## config.mk

```make
export PLATFORM = asap7
export DESIGN_NAME = mix_col_sched
export DESIGN_NICKNAME = d
export VERILOG_FILES = /design/src/rtl/aes_pkg.sv /design/src/rtl/mix_col_word.sv /design/src/rtl/mix_col_sched.sv
export SDC_FILE = /design/constraint.sdc
export NUM_CORES = 1
export LEC_CHECK = 0
export BUFFER_PORTS_ARGS = -buffer_cell BUFx2_ASAP7_75t_R
export CAP_MARGIN = 20
export CORE_MARGIN = 0.5
export CORE_UTILIZATION = 50
export CORNER = BC
export CTS_CLUSTER_SIZE = 16
export DETAILED_ROUTE_END_ITERATION = 7
export PLACE_DENSITY_LB_ADDON = 0.1
export SYNTH_ARGS = -nofsm -noshare
export SYNTH_HDL_FRONTEND = slang
export SYNTH_SLANG_ARGS = --single-unit
```

## constraint.sdc

```tcl
# times in ps, capacitances in fF
create_clock -name clk -period 281 [get_ports clk]
set_input_delay 28.1 -clock clk [delete_from_list [all_inputs] [get_ports clk]]
set_output_delay 28.1 -clock clk [all_outputs]
set_load 2 [all_outputs]
```

## src/rtl/aes_pkg.sv

```systemverilog
// rtl/aes_pkg.sv - shared AES MixColumns types, constants and GF(2^8) helper
package aes_pkg;

  typedef enum logic [1:0] {
    IDLE = 2'd0,
    RUN  = 2'd1,
    DONE = 2'd2
  } mc_state_t;

  localparam int NCOL = 4;
  localparam int COL_W = 32;
  localparam logic [7:0] GF_POLY = 8'h1B;

  // Multiply by x in GF(2^8) modulo x^8 + x^4 + x^3 + x + 1
  function automatic logic [7:0] xtime(input logic [7:0] b);
    return {b[6:0], 1'b0} ^ (b[7] ? GF_POLY : 8'h00);
  endfunction

endpackage

```

## src/rtl/mix_col_word.sv

```systemverilog
// rtl/mix_col_word.sv - combinational 32-bit MixColumns column transform
// INV_MIX_EN adds the inv select for InvMixColumns.
import aes_pkg::*;

module mix_col_word (
  input  logic [COL_W-1:0] col,
`ifdef INV_MIX_EN
  input  logic             inv,
`endif
  output logic [COL_W-1:0] res
);

  logic [7:0] b  [4];
  logic [7:0] x2 [4];
`ifdef INV_MIX_EN
  logic [7:0] x4 [4];
  logic [7:0] x8 [4];
`endif

  // Byte 0 sits in the MSB of the column
  always_comb begin
    for (int i = 0; i < 4; i++) begin
      b[i]  = col[31-8*i -: 8];
      x2[i] = xtime(b[i]);
`ifdef INV_MIX_EN
      x4[i] = xtime(x2[i]);
      x8[i] = xtime(x4[i]);
`endif
    end
  end

  for (genvar i = 0; i < 4; i++) begin : g_byte
    localparam int J = (i + 1) % 4;
    localparam int K = (i + 2) % 4;
    localparam int L = (i + 3) % 4;
    logic [7:0] fwd;
    assign fwd = x2[i] ^ x2[J] ^ b[J] ^ b[K] ^ b[L];
`ifdef INV_MIX_EN
    logic [7:0] rev;
    assign rev = (x8[i] ^ x4[i] ^ x2[i]) ^ (x8[J] ^ x2[J] ^ b[J])
               ^ (x8[K] ^ x4[K] ^ b[K]) ^ (x8[L] ^ b[L]);
    assign res[31-8*i -: 8] = inv ? rev : fwd;
`else
    assign res[31-8*i -: 8] = fwd;
`endif
  end

endmodule

```

## src/rtl/mix_col_sched.sv

```systemverilog
// rtl/mix_col_sched.sv - sequences one shared column unit across a 128-bit AES state
// INV_MIX_EN adds the inv input selecting InvMixColumns per state.
import aes_pkg::*;

module mix_col_sched (
  input  logic         clk,
  input  logic         rst_n,
  input  logic         in_valid,
  output logic         in_ready,
  input  logic [127:0] in_state,
`ifdef INV_MIX_EN
  input  logic         inv,
`endif
  input  logic         clear,
  output logic         out_valid,
  input  logic         out_ready,
  output logic [127:0] out_state,
  output logic         busy
);

  mc_state_t        state;
  logic [1:0]       col_cnt;
  logic [127:0]     src_reg;
  logic [127:0]     dst_reg;
  logic [COL_W-1:0] src_col;
  logic [COL_W-1:0] res_col;
`ifdef INV_MIX_EN
  logic             inv_reg;
`endif

  assign in_ready  = (state == IDLE);
  assign out_valid = (state == DONE);
  assign busy      = (state == RUN) || (state == DONE);
  assign out_state = dst_reg;

  always_comb begin
    src_col = '0;
    case (col_cnt)
      2'd0: src_col = src_reg[127:96];
      2'd1: src_col = src_reg[95:64];
      2'd2: src_col = src_reg[63:32];
      2'd3: src_col = src_reg[31:0];
      default: src_col = '0;
    endcase
  end

  mix_col_word u_mix_col_word (
    .col (src_col),
`ifdef INV_MIX_EN
    .inv (inv_reg),
`endif
    .res (res_col)
  );

  // clear aborts without touching dst_reg, so out_state keeps its last value
  always_ff @(posedge clk or negedge rst_n) begin
    if (!rst_n) begin
      state   <= IDLE;
      col_cnt <= '0;
      src_reg <= '0;
      dst_reg <= '0;
`ifdef INV_MIX_EN
      inv_reg <= 1'b0;
`endif
    end else if (clear) begin
      state   <= IDLE;
      col_cnt <= '0;
    end else begin
      case (state)
        IDLE: begin
          if (in_valid) begin
            state   <= RUN;
            src_reg <= in_state;
            col_cnt <= '0;
`ifdef INV_MIX_EN
            inv_reg <= inv;
`endif
          end
        end
        RUN: begin
          case (col_cnt)
            2'd0: dst_reg[127:96] <= res_col;
            2'd1: dst_reg[95:64]  <= res_col;
            2'd2: dst_reg[63:32]  <= res_col;
            2'd3: dst_reg[31:0]   <= res_col;
            default: ;
          endcase
          col_cnt <= col_cnt + 2'd1;
          if (col_cnt == 2'(NCOL - 1)) state <= DONE;
        end
        DONE: begin
          if (out_ready) state <= IDLE;
        end
        default: state <= IDLE;
      endcase
    end
  end

endmodule

```

## asap7_excerpts/config.mk

```make
# Some lines of asap7/config.mk
# The design's config.mk overrides what is set with ?=.
export DONT_USE_CELLS          = *x1p*_ASAP7* *xp*_ASAP7*
export DONT_USE_CELLS          += SDF* ICG*
export MIN_ROUTING_LAYER       ?= M2
export MIN_CLK_ROUTING_LAYER   ?= M4
export MAX_ROUTING_LAYER       ?= M7
```

## asap7_excerpts/tech.lef

```lef
# Some lines of asap7/lef/asap7_tech_1x_201209.lef
LAYER M1
  TYPE ROUTING ;
  DIRECTION VERTICAL ;
  PITCH 0.036 ;
  WIDTH 0.018 ;
END M1
LAYER M2
  TYPE ROUTING ;
  DIRECTION HORIZONTAL ;
  WIDTH 0.018 ;
  PITCH 0.045 0.036 ;
END M2
LAYER M3
  TYPE ROUTING ;
  DIRECTION VERTICAL ;
  PITCH 0.036 ;
  WIDTH 0.018 ;
END M3
LAYER M4
  TYPE ROUTING ;
  DIRECTION HORIZONTAL ;
  PITCH 0.048 ;
  WIDTH 0.024 ;
END M4
LAYER M5
  TYPE ROUTING ;
  DIRECTION VERTICAL ;
  PITCH 0.048 ;
  WIDTH 0.024 ;
END M5
LAYER M6
  TYPE ROUTING ;
  DIRECTION HORIZONTAL ;
  PITCH 0.064 ;
  WIDTH 0.032 ;
END M6
LAYER M7
  TYPE ROUTING ;
  DIRECTION VERTICAL ;
  PITCH 0.064 ;
  WIDTH 0.032 ;
  TYPE ROUTING ;
  DIRECTION VERTICAL ;
END M7
# Some lines of asap7/lef/asap7sc7p5t_28_R_1x_220121a.lef
SITE asap7sc7p5t
  CLASS CORE ;
  SIZE 0.054 BY 0.270 ;
END asap7sc7p5t
```

## asap7_excerpts/setRC.tcl

```tcl
# Some lines of asap7/setRC.tcl
# Resistance in kohm and capacitance in fF, per um of wire. Final timing uses extracted values instead.
set_layer_rc -layer M2 -resistance 4.62311E-02 -capacitance 1.84542E-01
set_layer_rc -layer M3 -resistance 3.63251E-02 -capacitance 1.53955E-01
set_layer_rc -layer M4 -resistance 2.03083E-02 -capacitance 1.89434E-01
set_layer_rc -layer M5 -resistance 1.93005E-02 -capacitance 1.71593E-01
set_layer_rc -layer M6 -resistance 1.18619E-02 -capacitance 1.76146E-01
set_layer_rc -layer M7 -resistance 1.25311E-02 -capacitance 1.47030E-01
set_wire_rc -signal -resistance 3.23151E-02 -capacitance 1.73323E-01
set_wire_rc -clock -resistance 5.13971E-02 -capacitance 1.44549E-01
```

## asap7_excerpts/cells.lib

```liberty
/* Parts of the Liberty data used for synthesis and timing (excerpt, values as in the source). It
   holds, for a selection of cell families, the type with the most total area after synthesis (run
   1). It also covers part of the worst setup path after synthesis (run 1). Some of that path's arcs
   have their delay table, in full. All files have the units and conditions of the first. Everything
   else is left out. */
/* asap7/lib/NLDM/asap7sc7p5t_AO_RVT_FF_nldm_211120.lib.gz */
library (asap7sc7p5t_AO_RVT_FF_nldm_211120) {
  delay_model : table_lookup;
  capacitive_load_unit (1,ff);
  leakage_power_unit : "1pW";
  time_unit : "1ps";
  voltage_unit : "1V";
  nom_temperature : 0;
  nom_voltage : 0.77;
  operating_conditions (PVT_0P77V_0C) {
    process : 1;
    temperature : 0;
    voltage : 0.77;
  }
  lu_table_template (delay_template_7x7_x1) {
    variable_1 : input_net_transition;
    variable_2 : total_output_net_capacitance;
  }
  cell (AO211x2_ASAP7_75t_R) {
    area : 0.23328;
    leakage_power () {
      value : 124.736;
    }
    pin (Y) {
      direction : output;
      function : "(A1 * A2) + (B) + (C)";
      max_capacitance : 92.16;
    }
    pin (A1) {
      direction : input;
      capacitance : 0.99904;
    }
    pin (A2) {
      direction : input;
      capacitance : 0.946684;
    }
    pin (B) {
      direction : input;
      capacitance : 0.903784;
    }
    pin (C) {
      direction : input;
      capacitance : 0.944065;
    }
  }
  cell (AOI211x1_ASAP7_75t_R) {
    area : 0.17496;
    pin (Y) {
      direction : output;
      function : "(!A1 * !B * !C) + (!A2 * !B * !C)";
      max_capacitance : 46.08;
      timing () {
        related_pin : "A2";
        timing_sense : negative_unate;
        timing_type : combinational;
        cell_fall (delay_template_7x7_x1) {
          index_1 ("5, 10, 20, 40, 80, 160, 320");
          index_2 ("0.72, 1.44, 2.88, 5.76, 11.52, 23.04, 46.08");
          values ( \
            "11.5848, 14.623, 20.5179, 32.0951, 55.1416, 101.084, 192.863", \
            "12.9055, 16.0339, 21.8739, 33.5663, 56.4637, 102.451, 194.296", \
            "15.9487, 18.989, 24.9554, 36.5249, 59.4617, 105.434, 197.262", \
            "20.3911, 24.2984, 31.0471, 42.5583, 65.7453, 111.368, 203.131", \
            "26.3775, 31.3689, 39.9187, 54.432, 78.178, 124.305, 215.386", \
            "34.8888, 41.1086, 52.2104, 70.7175, 100.757, 149.335, 240.781", \
            "47.3526, 55.2242, 69.1501, 92.2718, 131.704, 193.328, 291.891" \
          );
        }
      }
    }
    pin (A1) {
      direction : input;
      capacitance : 0.91577;
    }
    pin (A2) {
      direction : input;
      capacitance : 0.997;
    }
    pin (B) {
      direction : input;
      capacitance : 0.975073;
    }
    pin (C) {
      direction : input;
      capacitance : 1.05968;
    }
  }
}
/* asap7/lib/NLDM/asap7sc7p5t_OA_RVT_FF_nldm_211120.lib.gz */
library (asap7sc7p5t_OA_RVT_FF_nldm_211120) {
  lu_table_template (delay_template_7x7_x1) {
    variable_1 : input_net_transition;
    variable_2 : total_output_net_capacitance;
  }
  cell (OA31x2_ASAP7_75t_R) {
    area : 0.2187;
    leakage_power () {
      value : 137.086;
    }
    pin (Y) {
      direction : output;
      function : "(A1 * B1) + (A2 * B1) + (A3 * B1)";
      max_capacitance : 92.16;
      timing () {
        related_pin : "A2";
        timing_sense : positive_unate;
        timing_type : combinational;
        cell_rise (delay_template_7x7_x1) {
          index_1 ("5, 10, 20, 40, 80, 160, 320");
          index_2 ("1.44, 2.88, 5.76, 11.52, 23.04, 46.08, 92.16");
          values ( \
            "19.4808, 22.2113, 26.7857, 34.9397, 50.399, 80.8977, 141.731", \
            "20.7572, 23.5001, 28.0835, 36.2286, 51.6879, 82.193, 143.021", \
            "23.7169, 26.425, 31.002, 39.1537, 54.6175, 85.1224, 145.956", \
            "28.6597, 31.4174, 36.0283, 44.1448, 59.6204, 90.1022, 150.946", \
            "35.4879, 38.3288, 42.979, 51.1985, 66.8201, 97.3709, 158.22", \
            "44.9275, 48.0804, 52.866, 61.1982, 76.7234, 107.439, 168.484", \
            "58.7708, 62.1751, 67.3784, 75.8754, 91.5315, 122.068, 182.979" \
          );
        }
      }
    }
    pin (A1) {
      direction : input;
      capacitance : 0.976859;
    }
    pin (A2) {
      direction : input;
      capacitance : 0.981166;
    }
    pin (A3) {
      direction : input;
      capacitance : 1.15869;
    }
    pin (B1) {
      direction : input;
      capacitance : 0.556164;
    }
  }
}
/* asap7/lib/NLDM/asap7sc7p5t_SIMPLE_RVT_FF_nldm_211120.lib.gz */
library (asap7sc7p5t_SIMPLE_RVT_FF_nldm_250407) {
  lu_table_template (delay_template_7x7) {
    variable_1 : input_net_transition;
    variable_2 : total_output_net_capacitance;
  }
  cell (NAND2x1_ASAP7_75t_R) {
    area : 0.08748;
    cell_leakage_power : 73.0228;
    leakage_power () {
      value : 73.0228;
    }
    pin (Y) {
      direction : output;
      function : "(!A) + (!B)";
      max_capacitance : 46.08;
    }
    pin (A) {
      direction : input;
      capacitance : 1.07898;
    }
    pin (B) {
      direction : input;
      capacitance : 1.08055;
    }
  }
  cell (NOR2x1_ASAP7_75t_R) {
    area : 0.08748;
    cell_leakage_power : 45.8729;
    leakage_power () {
      value : 45.8729;
    }
    pin (Y) {
      direction : output;
      function : "(!A * !B)";
      max_capacitance : 46.08;
    }
    pin (A) {
      direction : input;
      capacitance : 1.08944;
    }
    pin (B) {
      direction : input;
      capacitance : 1.10419;
    }
  }
  cell (OR3x1_ASAP7_75t_R) {
    area : 0.08748;
    pin (Y) {
      direction : output;
      function : "(A) + (B) + (C)";
      max_capacitance : 46.08;
      timing () {
        related_pin : "B";
        timing_sense : positive_unate;
        timing_type : combinational;
        cell_fall (delay_template_7x7) {
          index_1 ("5, 10, 20, 40, 80, 160, 320");
          index_2 ("0.72, 1.44, 2.88, 5.76, 11.52, 23.04, 46.08");
          values ( \
            "19.2169, 21.7814, 26.0397, 33.4254, 47.1044, 73.8192, 127.044", \
            "20.2748, 22.8326, 27.0857, 34.4821, 48.1633, 74.8882, 128.115", \
            "22.4748, 25.0305, 29.2927, 36.6892, 50.3726, 77.0935, 130.352", \
            "25.9875, 28.6273, 33.0291, 40.5594, 54.3197, 81.0686, 134.302", \
            "31.447, 34.216, 38.7115, 46.3394, 60.2711, 87.1582, 140.417", \
            "40.3625, 43.3191, 47.9924, 55.8124, 69.782, 96.7108, 150.181", \
            "54.7927, 58.0733, 63.2417, 71.4313, 85.6963, 112.686, 165.906" \
          );
        }
      }
    }
    pin (A) {
      direction : input;
      capacitance : 0.653695;
    }
    pin (B) {
      direction : input;
      capacitance : 0.613187;
    }
    pin (C) {
      direction : input;
      capacitance : 0.646268;
    }
  }
}
/* asap7/lib/NLDM/asap7sc7p5t_SEQ_RVT_FF_nldm_220123.lib */
library (asap7sc7p5t_SEQ_RVT_FF_nldm_220123) {
  cell (DFFASRHQNx1_ASAP7_75t_R) {
    area : 0.37908;
    leakage_power () {
      value : 190.671;
    }
    pin (QN) {
      direction : output;
      function : "IQN";
      max_capacitance : 46.08;
    }
    pin (CLK) {
      direction : input;
      capacitance : 0.503152;
    }
    pin (D) {
      direction : input;
      capacitance : 0.623429;
    }
    pin (RESETN) {
      direction : input;
      capacitance : 0.802909;
    }
    pin (SETN) {
      direction : input;
      capacitance : 1.16446;
    }
    ff (IQN,IQNN) {
      clear : "!SETN";
      clocked_on : "CLK";
      next_state : "!D";
      preset : "!RESETN";
    }
  }
}
```

# ---- After elaboration in Yosys (flattened, before gate mapping)
# Cells that the tools add are included.
dict set report op_classes {
  bitwise_logic 21
  reduce_logical 11
  muxes 13
  eq_ne 8
  addsub 1
}
# operator n
set ops {}
lappend ops {{$xor A8 B8 Y8} 20}
lappend ops {{$pmux W32 S4} 1}
lappend ops {{$mux W5} 4}
lappend ops {{$reduce_and A3 Y1} 6}
lappend ops {{$mux W2} 6}
lappend ops {{$ne A3 B2 Y1 const B} 3}
lappend ops {{$eq A2 B2 Y1 const B} 3}
lappend ops {{$pmux W2 S3} 1}
lappend ops {{$eq A2 B1 Y1 const B} 2}
lappend ops {{$logic_not A2 Y1} 2}
lappend ops {{$pmux W2 S2} 1}
lappend ops {{$reduce_bool A3 Y1} 1}
lappend ops {{$add A2 B1 Y2 const B} 1}
lappend ops {{$reduce_and A2 Y1} 1}
lappend ops {{$logic_or A1 B1 Y1} 1}
lappend ops {{$not A1 Y1} 1}
dict set report totals {
  inputBits 133
  register_bits 260
  wordCells 61
}

# ---- Logic depth before layout (Yosys ltp)
# Gate-level depths: netlist (run 1).
dict set report depth {
  depth_word 8
  ltp_mapped 9
  mapped_depth_nobuf 6
}

# ---- By module
# A second synthesis (run 1) with hierarchy kept.
dict set report unflattened {
  cells_unflattened 1309
  hier_area_um2 200.213
}
# mod seq_area_each_um2 cells_each area_each_um2 instances
set modules_own_cells {}
lappend modules_own_cells {mix_col_sched 98.561 1200 182.235 1}
lappend modules_own_cells {mix_col_word 0.000 109 17.977 1}

# ---- Least setup slack after synthesis (run 1)
# OpenSTA, ideal clock, no wires.
dict set report synth_path {
  path_type {reg-to-reg}
  from {reg col_cnt[0]}
  to {reg dst_reg[124] (netlist: out_state[124])}
  synth_period_minus_slack_ps 257.2
  setup_slack_ps 23.8
  path_stages_with_launch 9
  t_arrival_ps 242.4
  setup_time_ps 14.8
  path_cell_list {DFFASRHQNx1 > INVx4 > BUFx12f > AOI211x1 > OA211x2 > BUFx6f > OR3x1 > AOI211x1 > OA31x2}
}
dict set report synth_via {
  elab_chain_cells 8
  elab_cells_between_ends 14
  classes_between {eq/ne (3); mux (3); bitwise (6); reduce/logical (2)}
}
# element line_no
set synth_lines {}
lappend synth_lines {{start: declaration} mix_col_sched.sv:22} ;# logic [1:0] col_cnt;
lappend synth_lines {{start signal: assignment} mix_col_sched.sv:88} ;# col_cnt <= col_cnt + 2'd1;
lappend synth_lines {{$eq A2 B2 Y1 (tied with other cells)} mix_col_sched.sv:38} ;# case (col_cnt)
lappend synth_lines {{$pmux W32 S4} mix_col_sched.sv:38}
lappend synth_lines {{$mux W5} aes_pkg.sv:16} ;# return {b[6:0], 1'b0} ^ (b[7] ? GF_POLY : 8'h00);
lappend synth_lines {{$xor A8 B8 Y8} aes_pkg.sv:16}
lappend synth_lines {{$xor A8 B8 Y8 (4 in series)} mix_col_word.sv:37} ;# assign fwd = x2[i] ^ x2[J] ^ b[J] ^ b[K] ^ b[L];
lappend synth_lines {{end signal: assignment} mix_col_sched.sv:82} ;# 2'd0: dst_reg[127:96] <= res_col;
lappend synth_lines {{end: declaration} mix_col_sched.sv:24} ;# logic [127:0] dst_reg;
# Parallel ways exist; a longest one is shown, timed or not.
# A chain may end at the register's enable or synchronous reset.

# ---- Worst setup path after layout (run 1)
dict set report layout_path {
  from {reg col_cnt[0]}
  to {reg dst_reg[126] (netlist: out_state[126])}
}
dict set report layout_via {
  elab_chain_cells 7
  elab_cells_between_ends 12
  classes_between {eq/ne (3); mux (1); bitwise (6); reduce/logical (2)}
}
# element line_no
set layout_lines {}
lappend layout_lines {{$eq A2 B2 Y1 (tied with other cells)} mix_col_sched.sv:38}
lappend layout_lines {{$pmux W32 S4} mix_col_sched.sv:38}
lappend layout_lines {{$xor A8 B8 Y8} aes_pkg.sv:16}
lappend layout_lines {{$xor A8 B8 Y8 (4 in series)} mix_col_word.sv:37}
# Parallel ways exist; a longest one is shown, timed or not.

# ---- The excerpt's cells in the synthesized netlist (run 1)
# cell n area_um2
set synth_cell_usage {}
lappend synth_cell_usage {DFFASRHQNx1 260 98.561}
lappend synth_cell_usage {OA31x2 128 27.994}
lappend synth_cell_usage {AO211x2 115 26.827}
lappend synth_cell_usage {AOI211x1 75 13.122}
lappend synth_cell_usage {NAND2x1 142 12.422}
lappend synth_cell_usage {NOR2x1 129 11.285}
lappend synth_cell_usage {OR3x1 26 2.274}
lappend synth_cell_usage {{types not in the excerpt (25)} 625 53.261}
lappend synth_cell_usage {{all cells} 1500 245.746}

# ---- Slew, load and delay along the worst setup path after synthesis (run 1)
# OpenSTA, ideal clock, no wires.
dict set report synth_launch {
  path_type {reg-to-reg}
  launch_clock_arrival_ps 0.0
}
# cell arc edge_in_out input_slew_ps fanout output_load_fF arc_delay_ps t_out_ps
set synth_path_arcs {}
lappend synth_path_arcs {DFFASRHQNx1 {CLK to QN} {rise to fall} 0.0 6 6.32 56.4 56.4}
lappend synth_path_arcs {INVx4 {A to Y} {fall to rise} 43.0 4 5.32 14.8 71.2}
lappend synth_path_arcs {BUFx12f {A to Y} {rise to rise} 18.1 10 9.30 16.4 87.6}
lappend synth_path_arcs {AOI211x1 {A2 to Y} {rise to fall} 9.4 7 5.11 30.7 118.4}
lappend synth_path_arcs {OA211x2 {A2 to Y} {fall to fall} 56.0 1 1.33 35.4 153.8}
lappend synth_path_arcs {BUFx6f {A to Y} {fall to fall} 11.0 5 4.58 14.6 168.4}
lappend synth_path_arcs {OR3x1 {B to Y} {fall to fall} 7.3 2 1.44 22.3 190.7}
lappend synth_path_arcs {AOI211x1 {A2 to Y} {fall to rise} 12.2 4 4.05 23.6 214.3}
lappend synth_path_arcs {OA31x2 {A2 to Y} {rise to rise} 46.2 1 0.62 28.1 242.4}
dict set report synth_capture {
  t_arrival_ps 242.4
  required_ps 266.2
  setup_slack_ps 23.8
}

==> flow_metrics.tcl, run 1 <==
set metrics [dict create \
    outcome "finished, violations left" \
    violations "setup timing" \
    clk_latency_ps 71 \
    worst_setup_path_start_kind "flip-flop" \
    clk_path_buf_depth 3 \
    syn_avg_cell_area_um2 0.164 \
    finClkSkew_ps 9.56 \
    gp_congestion 0.613 \
    r2r-start "col_cnt[0]$_DFFE_PN0P_" \
    layout.nets 2575 \
    final_cell_area_um2 321 \
    cts.sinks 260 \
    cp_num_cells 8 \
    worstSetupPathType "flip-flop to flip-flop" \
    cp_max_fo 11 \
    rsz0062_at_grt "true" \
    rrSetupSlack_ps -2 \
    grt_usage_pct 14.1 \
    place_area_um2 281 \
    hold_path_startpoint "in_state[71]" \
    initial_core_util_pct 50.9 \
    rr_worst_depth 8 \
    fin_setup_tns_ps -3.35 \
    power.total_mw 6.66 \
    required_ps 331 \
    final_hold_viol_count 0 \
    clk_pin_slew_worst_paths_ps 11 \
    synthFlopType "DFFASRHQNx1" \
    routed_wl_mm 6.38 \
    wl_per_cell_um 2.45 \
    synth_area_leaders "DFFASRHQNx1, OA31x2, AO211x2" \
    ant_nets 0 \
    drtIter0Drc 478 \
    crit_path_end_kind "flip-flop" \
    holdPathStages 5 \
    layout_setup_ws_ps -1.92 \
    fmax_mhz 3530 \
    grt_pass1_wl_mm 9.52 \
    power_density_nw_per_um2 20800 \
    setup_viol_count_final 2 \
    cts_tree "built" \
    crit_path_start "col_cnt[0]$_DFFE_PN0P_" \
    place_inst 2154 \
    cp_data_arrival_time_ps 333 \
    holdCritPathClass "input pin to flip-flop" \
    drv_cap 0 \
    coreArea_um2 483 \
    register_area_um2 98.6 \
    cpPeakStageDelay_ps 57 \
    drv_slew 0 \
    synth_top_area_share_pct 40.1 \
    hpwl_mm 4.88 \
    cp_top_family "compound AO/OA/AOI/OAI gates" \
    yosysUniqueCellTypes 32 \
    relSlewSlack_pct 47.9 \
    p_leak_nw 154 \
    worst_pin_slew_ps 167 \
    drt-pass1-iter-count 5 \
    wl_m3_mm 3.23 \
    crit_buf_inv 3 \
    vias_per_cell 7.25 \
    die_area_um2 537 \
    finalCriticalPeriod_ps 283 \
    multi_input_area_um2 133 \
    grt_max_degree 48 \
    area_growth_pct 30.5 \
    m4_length_um 560 \
    portBuffers 263 \
    period_share_pct 101 \
    rows 81 \
    synth_top_cell_by_area "DFFASRHQNx1" \
    synth_seq_area_share_pct 40.1 \
    cp_slowest_cell "DFFASRHQNx1" \
    path_cells "INVx4, BUFx6f, BUFx24, AOI211x1, OA211x2, OR4x1, AOI21x1, OA31x2" \
    first_global_vias 17045 \
    reg2reg_to "out_state[126]$_DFFE_PN0P_" \
    drive_gt1_share_pct 49.9 \
    irDropWorstVdd_uv 12000 \
    yosys_warnings 1 \
    overflow 0 \
    dieHeight_um 23.2 \
    n_antenna_cell 0 \
    root_buffer "BUFx8" \
    hold_ws_ps 5.79 \
    crit_end "out_state[126]$_DFFE_PN0P_" \
    drc 0 \
    ios 264 \
    cts_inserted_buffers 20 \
    synth_async_sr_flop_share_pct 100 \
    ys_seq_elements 260 \
    syn-instance-count 1500 \
    die_x_um 23.2 \
    final.fill_count 2468 \
    wirelength_m2_mm 2.42 \
    syn-cell-area_um2 246 \
    h-tree-depth 1 \
    final_cells 2604 \
    vias 18872 \
]
## tightest hold or removal path, cell delays in order
cell    delay (ps)
BUFx2           10
BUFx2           12
BUFx2           12
AO21x1          14
BUFx2           12
## area by class of cell
type                            instances  area share (%)
Clock inverter                          1           0.100
Multi-Input combinational cell       1010            41.6
Clock buffer                           21            1.96
Inverter                              133            1.84
Tap cell                              162            1.47
Tie cell                              260            3.55
Timing Repair Buffer                  757            18.7
Sequential cell                       260            30.7
## synth_stat cells (2+ instances only)
cell type,count
OR4x1,5
AOI211x1,75
OR3x1,26
OR2x2,4
AOI21x1,21
INVx4,2
OAI22x1,3
BUFx3,21
AOI22x1,2
NAND2x1,142
NOR3x1,3
AND2x2,88
AND3x1,21
BUFx2,64
BUFx6f,7
AO21x1,132
DFFASRHQNx1,260
BUFx4f,3
AND4x2,2
XOR2x2,2
OA211x2,81
OA31x2,128
OA21x2,7
AO211x2,115
INVx1,131
OAI21x1,21
NOR2x1,129
## kinds of logic after synthesis
logic type | synth area share [%]
xor gates and xnor gates | 0.131
DFF | 40.1
other | 0.0178
buffers and inverters | 5.71
AOI/OAI and AO/OA | 38.8
and+or+nand+nor | 15.2
## metal layers
metal	vias up	share of wire (%)	GRT usage [%]
M5	0	2.7	2.25
M2	10515	38	34.5
M7	-	0	0
M1	6951	-	-
M4	174	8.8	2.32
M6	0	0	0
M3	1232	51	29.9
## repair_timing
| item | CTS | global route |
|---|---|---|
| setup buffers | 2 | 25 |
| gates cloned | 1 | 4 |
| pin swaps | 1 | 44 |
| hold endpoints to repair | 179 | 0 |
| setup endpoints to repair | 2 | 77 |
| hold buffers | 398 | 0 |
| gates resized for setup | 0 | 16 |
## power by group
group / internal, mW / switching (mW) / total [mW]
Sequential: 1.81 / 0.401 / 2.21
Clock: 0.637 / 0.500 / 1.14
Combinational: 1.68 / 1.63 / 3.31
Total: 4.13 / 2.54 / 6.66
## stage by stage
stage / setup slack [ps] / utilization, %
final: -1.92 / 66.4
after global routing: -4.94 / 66.4
after floorplan: 23.8 / -
after global placement: 6.62 / 58.2
after detailed placement: 3.51 / 58.2
after CTS: 1.65 / 65.6
## worst min-delay path by stage
stage	endpoint	slack (ps)
final	src_reg[71]$_DFFE_PN0P_	6
after global routing	src_reg[118]$_DFFE_PN0P_	3
after CTS	src_reg[71]$_DFFE_PN0P_	0.06
after detailed placement	src_reg[124]$_DFFE_PN0P_	43
after global placement	src_reg[122]$_DFFE_PN0P_	43
after floorplan	col_cnt[0]$_DFFE_PN0P_	11
## placed cells by master, fill, tap and decap left out, drive strengths merged, types with 2 or more instances in the layout
cell type  instances
AOI211            75
AOI21             21
NAND2            142
AOI22              2
OA211             81
TIEHI            260
OA21               7
INV              133
NOR2             129
NOR3               3
AND3              21
AND2              88
DFFASRHQN        260
OAI22              3
OAI21             21
OR4                5
AO211            115
XOR2               2
AND4               3
OR3               26
OR2                4
OA31             128
AO21             132
BUF              778
No activity file was read; power rests on OpenSTA's default activity.
==> inputs of run 2 (changes only) <==
BUFFER_PORTS_ARGS = -buffer_cell BUFx3_ASAP7_75t_R   (was -buffer_cell BUFx2_ASAP7_75t_R)
SETUP_SLACK_MARGIN = 20.0   (was default)
==> flow_metrics.tcl, run 2 (same netlist as run 1, synthesis figures left out) <==
set metrics [dict create \
    clk_path_buf_depth 3 \
    cts_tree "built" \
    drt-pass1-iter-count 5 \
    crit_path_end_kind "flip-flop" \
    period_share_pct 99.2 \
    power.total_mw 6.92 \
    drv_slew 0 \
    vias 19168 \
    grt_pass1_wl_mm 9.79 \
    p_leak_nw 167 \
    layout_common_cells "BUFx2, BUFx3, DFFASRHQNx1, TIEHIx1, NAND2x1" \
    root_buffer "BUFx8" \
    path_cells "BUFx6f, INVx8, BUFx12f, AOI211x1, BUFx3, OA211x2, AO211x2, AOI211x1, OA31x2" \
    rsz0062_at_grt "true" \
    relSlewSlack_pct 32.4 \
    r2r-start "col_cnt[0]$_DFFE_PN0P_" \
    final_hold_viol_count 0 \
    dieHeight_um 23.2 \
    pwr-share-comb_pct 51.6 \
    die_x_um 23.2 \
    rows 81 \
    setup_viol_count_final 0 \
    cp_data_arrival_time_ps 330 \
    finClkSkew_ps 8.62 \
    cp_max_fo 6 \
    power_density_nw_per_um2 20900 \
    first_global_vias 17424 \
    finalCriticalPeriod_ps 279 \
    grt_usage_pct 14.5 \
    overflow 0 \
    fin_util_pct 68.4 \
    outcome "complete, no violations" \
    p_clk_share_pct 16.5 \
    n_antenna_cell 0 \
    register_area_um2 98.6 \
    cts_inserted_buffers 20 \
    final_cell_area_um2 331 \
    coreArea_um2 483 \
    required_ps 332 \
    wl_per_cell_um 2.50 \
    cpPeakStageDelay_ps 47 \
    die_area_um2 537 \
    drive_gt1_share_pct 51.5 \
    portBuffers 263 \
    fin_setup_tns_ps 0 \
    final_common_cell "BUFx2" \
    worst_pin_slew_ps 216 \
    switching_share_pct 37.6 \
    ios 264 \
    layout.nets 2615 \
    ant_nets 0 \
    cts.sinks 260 \
    multi_input_area_um2 135 \
    gp_congestion 0.642 \
    grt_max_degree 74 \
    vias_per_cell 7.25 \
    hold_path_startpoint "in_valid" \
    cp_slowest_cell "DFFASRHQNx1" \
    routed_wl_mm 6.60 \
    place_area_um2 284 \
    crit_path_start "col_cnt[0]$_DFFE_PN0P_" \
    initial_core_util_pct 50.9 \
    fmax_mhz 3590 \
    drc 0 \
    drtIter0Drc 478 \
    worst_setup_path_start_kind "flip-flop" \
    intPower_mw 4.32 \
    p_switching_mw 2.60 \
    area_growth_pct 34.5 \
    worstSetupPathType "flip-flop to flip-flop" \
    cp_top_family "compound AO/OA/AOI/OAI gates" \
    cpMostUsedCell "AOI211x1" \
    clk_latency_ps 71 \
    p_seq_share_pct 31.9 \
    final.fill_count 2421 \
    h-tree-depth 1 \
    irDropWorstVdd_uv 11600 \
    crit_buf_inv 4 \
    hpwl_mm 4.84 \
    holdCritPathClass "input pin to flip-flop" \
    clk_pin_slew_worst_paths_ps 14 \
    drv_cap 0 \
]
run 2: changes by cell type in the layout (fill, tap and decap cells not counted), moves of 8 or more:
cell    previous run  this run
BUFx3             63       344
BUFx2            661       400
BUFx6f            22        34
AND3x1            15         3
AND3x2             6        14
run 2: final cells by class:
| cell class | count | share of cell area (%) |
|---|---|---|
| Timing Repair inverter | 2 | 0.0750 |
| Inverter | 133 | 1.82 |
| Multi-Input combinational cell | 1010 | 40.8 |
| Tap cell | 162 | 1.43 |
| Sequential cell | 260 | 29.8 |
| Timing Repair Buffer | 795 | 20.7 |
| Tie cell | 260 | 3.44 |
| Clock inverter | 1 | 0.0970 |
| Clock buffer | 21 | 1.91 |
run 2: path summary, 6_finish.rpt:
check	to	slack, ps	depth (start not counted)
max in group asynchronous	out_state[41]$_DFFE_PN0P_	173	5
setup / recovery	out_state[99]$_DFFE_PN0P_	2	9
setup reg to reg	out_state[99]$_DFFE_PN0P_	2	9
min in group asynchronous	out_state[110]$_DFFE_PN0P_	6	4
hold reg to reg	out_state[71]$_DFFE_PN0P_	53	2
hold / removal	col_cnt[1]$_DFFE_PN0P_	1	5
run 2: power by group through the flow:
| stage | combinational [mW] | sequential [mW] | clock (mW) |
|---|---|---|---|
| floorplan | 2.37 | 2.13 | 0 |
| global placement | 3.10 | 2.23 | 0 |
| detailed placement | 3.13 | 2.23 | 0 |
| CTS | 3.49 | 2.21 | 1.15 |
| global route | 3.71 | 2.23 | 1.19 |
| finish | 3.57 | 2.21 | 1.14 |
run 2: worst min-delay path, cell delays in order:
cell and delay, ps:
BUFx2 10, BUFx3 11, OA21x2 16, OAI22x1 6, AND2x2 13
run 2: per-layer routing:
layer	GRT usage, %	part of all wire (%)	vias to the layer above	wire length, um
M5	2.31	2.4	0	159
M1	-	-	7030	-
M4	2.30	8.8	183	579
M6	0	0	0	0
M2	34.6	37	10680	2440
M7	0	0	-	0
M3	31.4	52	1275	3420
run 2: per-stage QoR:
step	hold WS (ps)	worst slack, ps	instances
2_1_floorplan	11.2	23.8	1759
3_5_place_dp	42.0	-4.41	2150
6_report	1.07	2.21	2644
5_1_grt	0.542	0.144	2644
3_3_place_gp	41.9	-1.50	2150
4_1_cts	0.159	14.0	2619
run 2: what timing repair did:
item	in CTS	in global routing
pin swaps	70	72
setup buffers	41	22
hold buffers	400	0
gates resized for setup	44	35
endpoints found under the setup margin	128	128
endpoints found under the hold margin	194	0
cloned	6	3
==> inputs of run 3 (changes only) <==
CORE_UTILIZATION = 59   (was 50)
==> flow_metrics.tcl, run 3 (same netlist as run 1, synthesis figures left out) <==
set metrics [dict create \
    outcome "complete, no violations" \
    fin_setup_tns_ps 0 \
    drc 0 \
    clk_latency_ps 78 \
    layout_common_cells "BUFx2, BUFx3, DFFASRHQNx1, TIEHIx1, NAND2x1" \
    pwr-share-comb_pct 52.1 \
    layout.nets 2757 \
    cts.sinks 260 \
    cp_data_arrival_time_ps 342 \
    top_usage_layer "M2" \
    worst_setup_path_start_kind "flip-flop" \
    area_growth_pct 39.3 \
    m4_usage_pct 2.97 \
    drv_cap 0 \
    drive_gt1_share_pct 54.5 \
    n_antenna_cell 0 \
    period_share_pct 100 \
    routed_wl_mm 7.44 \
    relSlewSlack_pct 30.0 \
    finClkSkew_ps 6.01 \
    grt_usage_pct 17.7 \
    dieHeight_um 21.4 \
    fin_util_pct 83.0 \
    use_m3_pct 39.5 \
    coreArea_um2 412 \
    cp_max_fo 25 \
    final_common_cell "BUFx2" \
    die_area_um2 458 \
    grt_max_degree 62 \
    required_ps 342 \
    cts_inserted_buffers 29 \
    fmax_mhz 3560 \
    intPower_mw 4.40 \
    grtUsagem2_pct 40.8 \
    p_clk_share_pct 16.5 \
    worst_pin_slew_ps 224 \
    clk_pin_slew_worst_paths_ps 13 \
    drt-pass1-iter-count 4 \
    vias_per_cell 7.55 \
    r2r-start "col_cnt[0]$_DFFE_PN0P_" \
    hold_ws_ps 4.58 \
    cts_tree "built" \
    power.total_mw 7.07 \
    ios 264 \
    setup_viol_count_final 0 \
    final_cell_area_um2 342 \
    ant_nets 0 \
    holdCritPathClass "input pin to flip-flop" \
    worstSetupPathType "flip-flop to flip-flop" \
    irDropWorstVdd_uv 7450 \
    die_x_um 21.4 \
    first_global_vias 18102 \
    h-tree-depth 1 \
    clk_path_buf_depth 3 \
    portBuffers 263 \
    hold_path_startpoint "in_state[9]" \
    grt_pass1_wl_mm 10.2 \
    hpwl_mm 4.57 \
    place_area_um2 284 \
    switching_share_pct 37.8 \
    wl_per_cell_um 2.66 \
    power_density_nw_per_um2 20600 \
    overflow 0 \
    p_seq_share_pct 31.4 \
    rows 75 \
    vias 21096 \
    p_leak_nw 175 \
    initial_core_util_pct 59.6 \
    crit_path_start "col_cnt[0]$_DFFE_PN0P_" \
    root_buffer "BUFx4" \
    drv_slew 0 \
    final_hold_viol_count 0 \
    drtIter0Drc 554 \
    rsz0062_at_grt "true" \
    p_switching_mw 2.67 \
    crit_path_end_kind "flip-flop" \
    finalCriticalPeriod_ps 281 \
    gp_congestion 0.690 \
]
-- run 3: cell count changes in the layout (fill, tap and decap cells not counted), moves of 9 or more --
cell,delta
BUFx8,+32
AND2x4,+10
BUFx2,+135
BUFx3,+9
AND2x2,-10
BUFx16f,-19
-- run 3: cell type report --
cell class	instances	area, um^2
Fill cell	1464	70.0
Tie cell	260	11.4
Sequential cell	260	98.6
Timing Repair inverter	1	0.0583
Clock inverter	2	0.146
Inverter	133	5.96
Timing Repair Buffer	929	78.4
Multi-Input combinational cell	1010	136
Clock buffer	49	7.39
Tap cell	150	4.37
-- run 3: what timing repair did --
action,4_1_cts,5_1_grt
gates cloned,7,1
hold endpoints to repair,192,76
endpoints found under the setup margin,128,127
setup buffers,38,33
resized for setup,45,45
hold buffers,448,76
pin swaps,83,81
-- run 3: worst max-delay path, stage by stage, from the launching register on --
cell         delay (ps)
DFFASRHQNx1          46
BUFx6f               20
BUFx12f              17
AND2x4               22
AO211x2              23
OA211x2              36
OR3x1                26
AOI211x1             26
OA31x2               29
-- run 3: power groups by stage --
stage	clock (mW)	sequential [mW]	combinational [mW]
after floorplan	0	2.13	2.37
after global placement	0	2.22	3.07
after detailed placement	0	2.22	3.10
after CTS	1.15	2.20	3.47
after global routing	1.20	2.23	3.79
final	1.17	2.22	3.68
-- run 3: per-layer routing --
layer  vias up  wire [um]
M4         277        992
M6           0          0
M3        2134       3950
M1        7333          -
M2       11352       2220
M7           -          0
M5           0        279
-- run 3: metrics by stage --
stage          cells  setup WS, ps
5_1_grt         2794         0.463
4_1_cts         2684          9.29
3_3_place_gp    2140         -3.29
2_1_floorplan   1759          23.8
3_5_place_dp    2140         -8.31
6_report        2794        0.0698
-- run 3: final timing paths --
| path | cells after the start | slack, ps | to |
|---|---|---|---|
| max reg2reg | 8 | 0.07 | out_state[108]$_DFFE_PN0P_ |
| min | 5 | 5 | src_reg[9]$_DFFE_PN0P_ |
| min reg2reg | 2 | 53 | out_state[66]$_DFFE_PN0P_ |
| min in group asynchronous | 5 | 9 | out_state[62]$_DFFE_PN0P_ |
| max | 8 | 0.07 | out_state[108]$_DFFE_PN0P_ |
| max in group asynchronous | 5 | 178 | out_state[33]$_DFFE_PN0P_ |
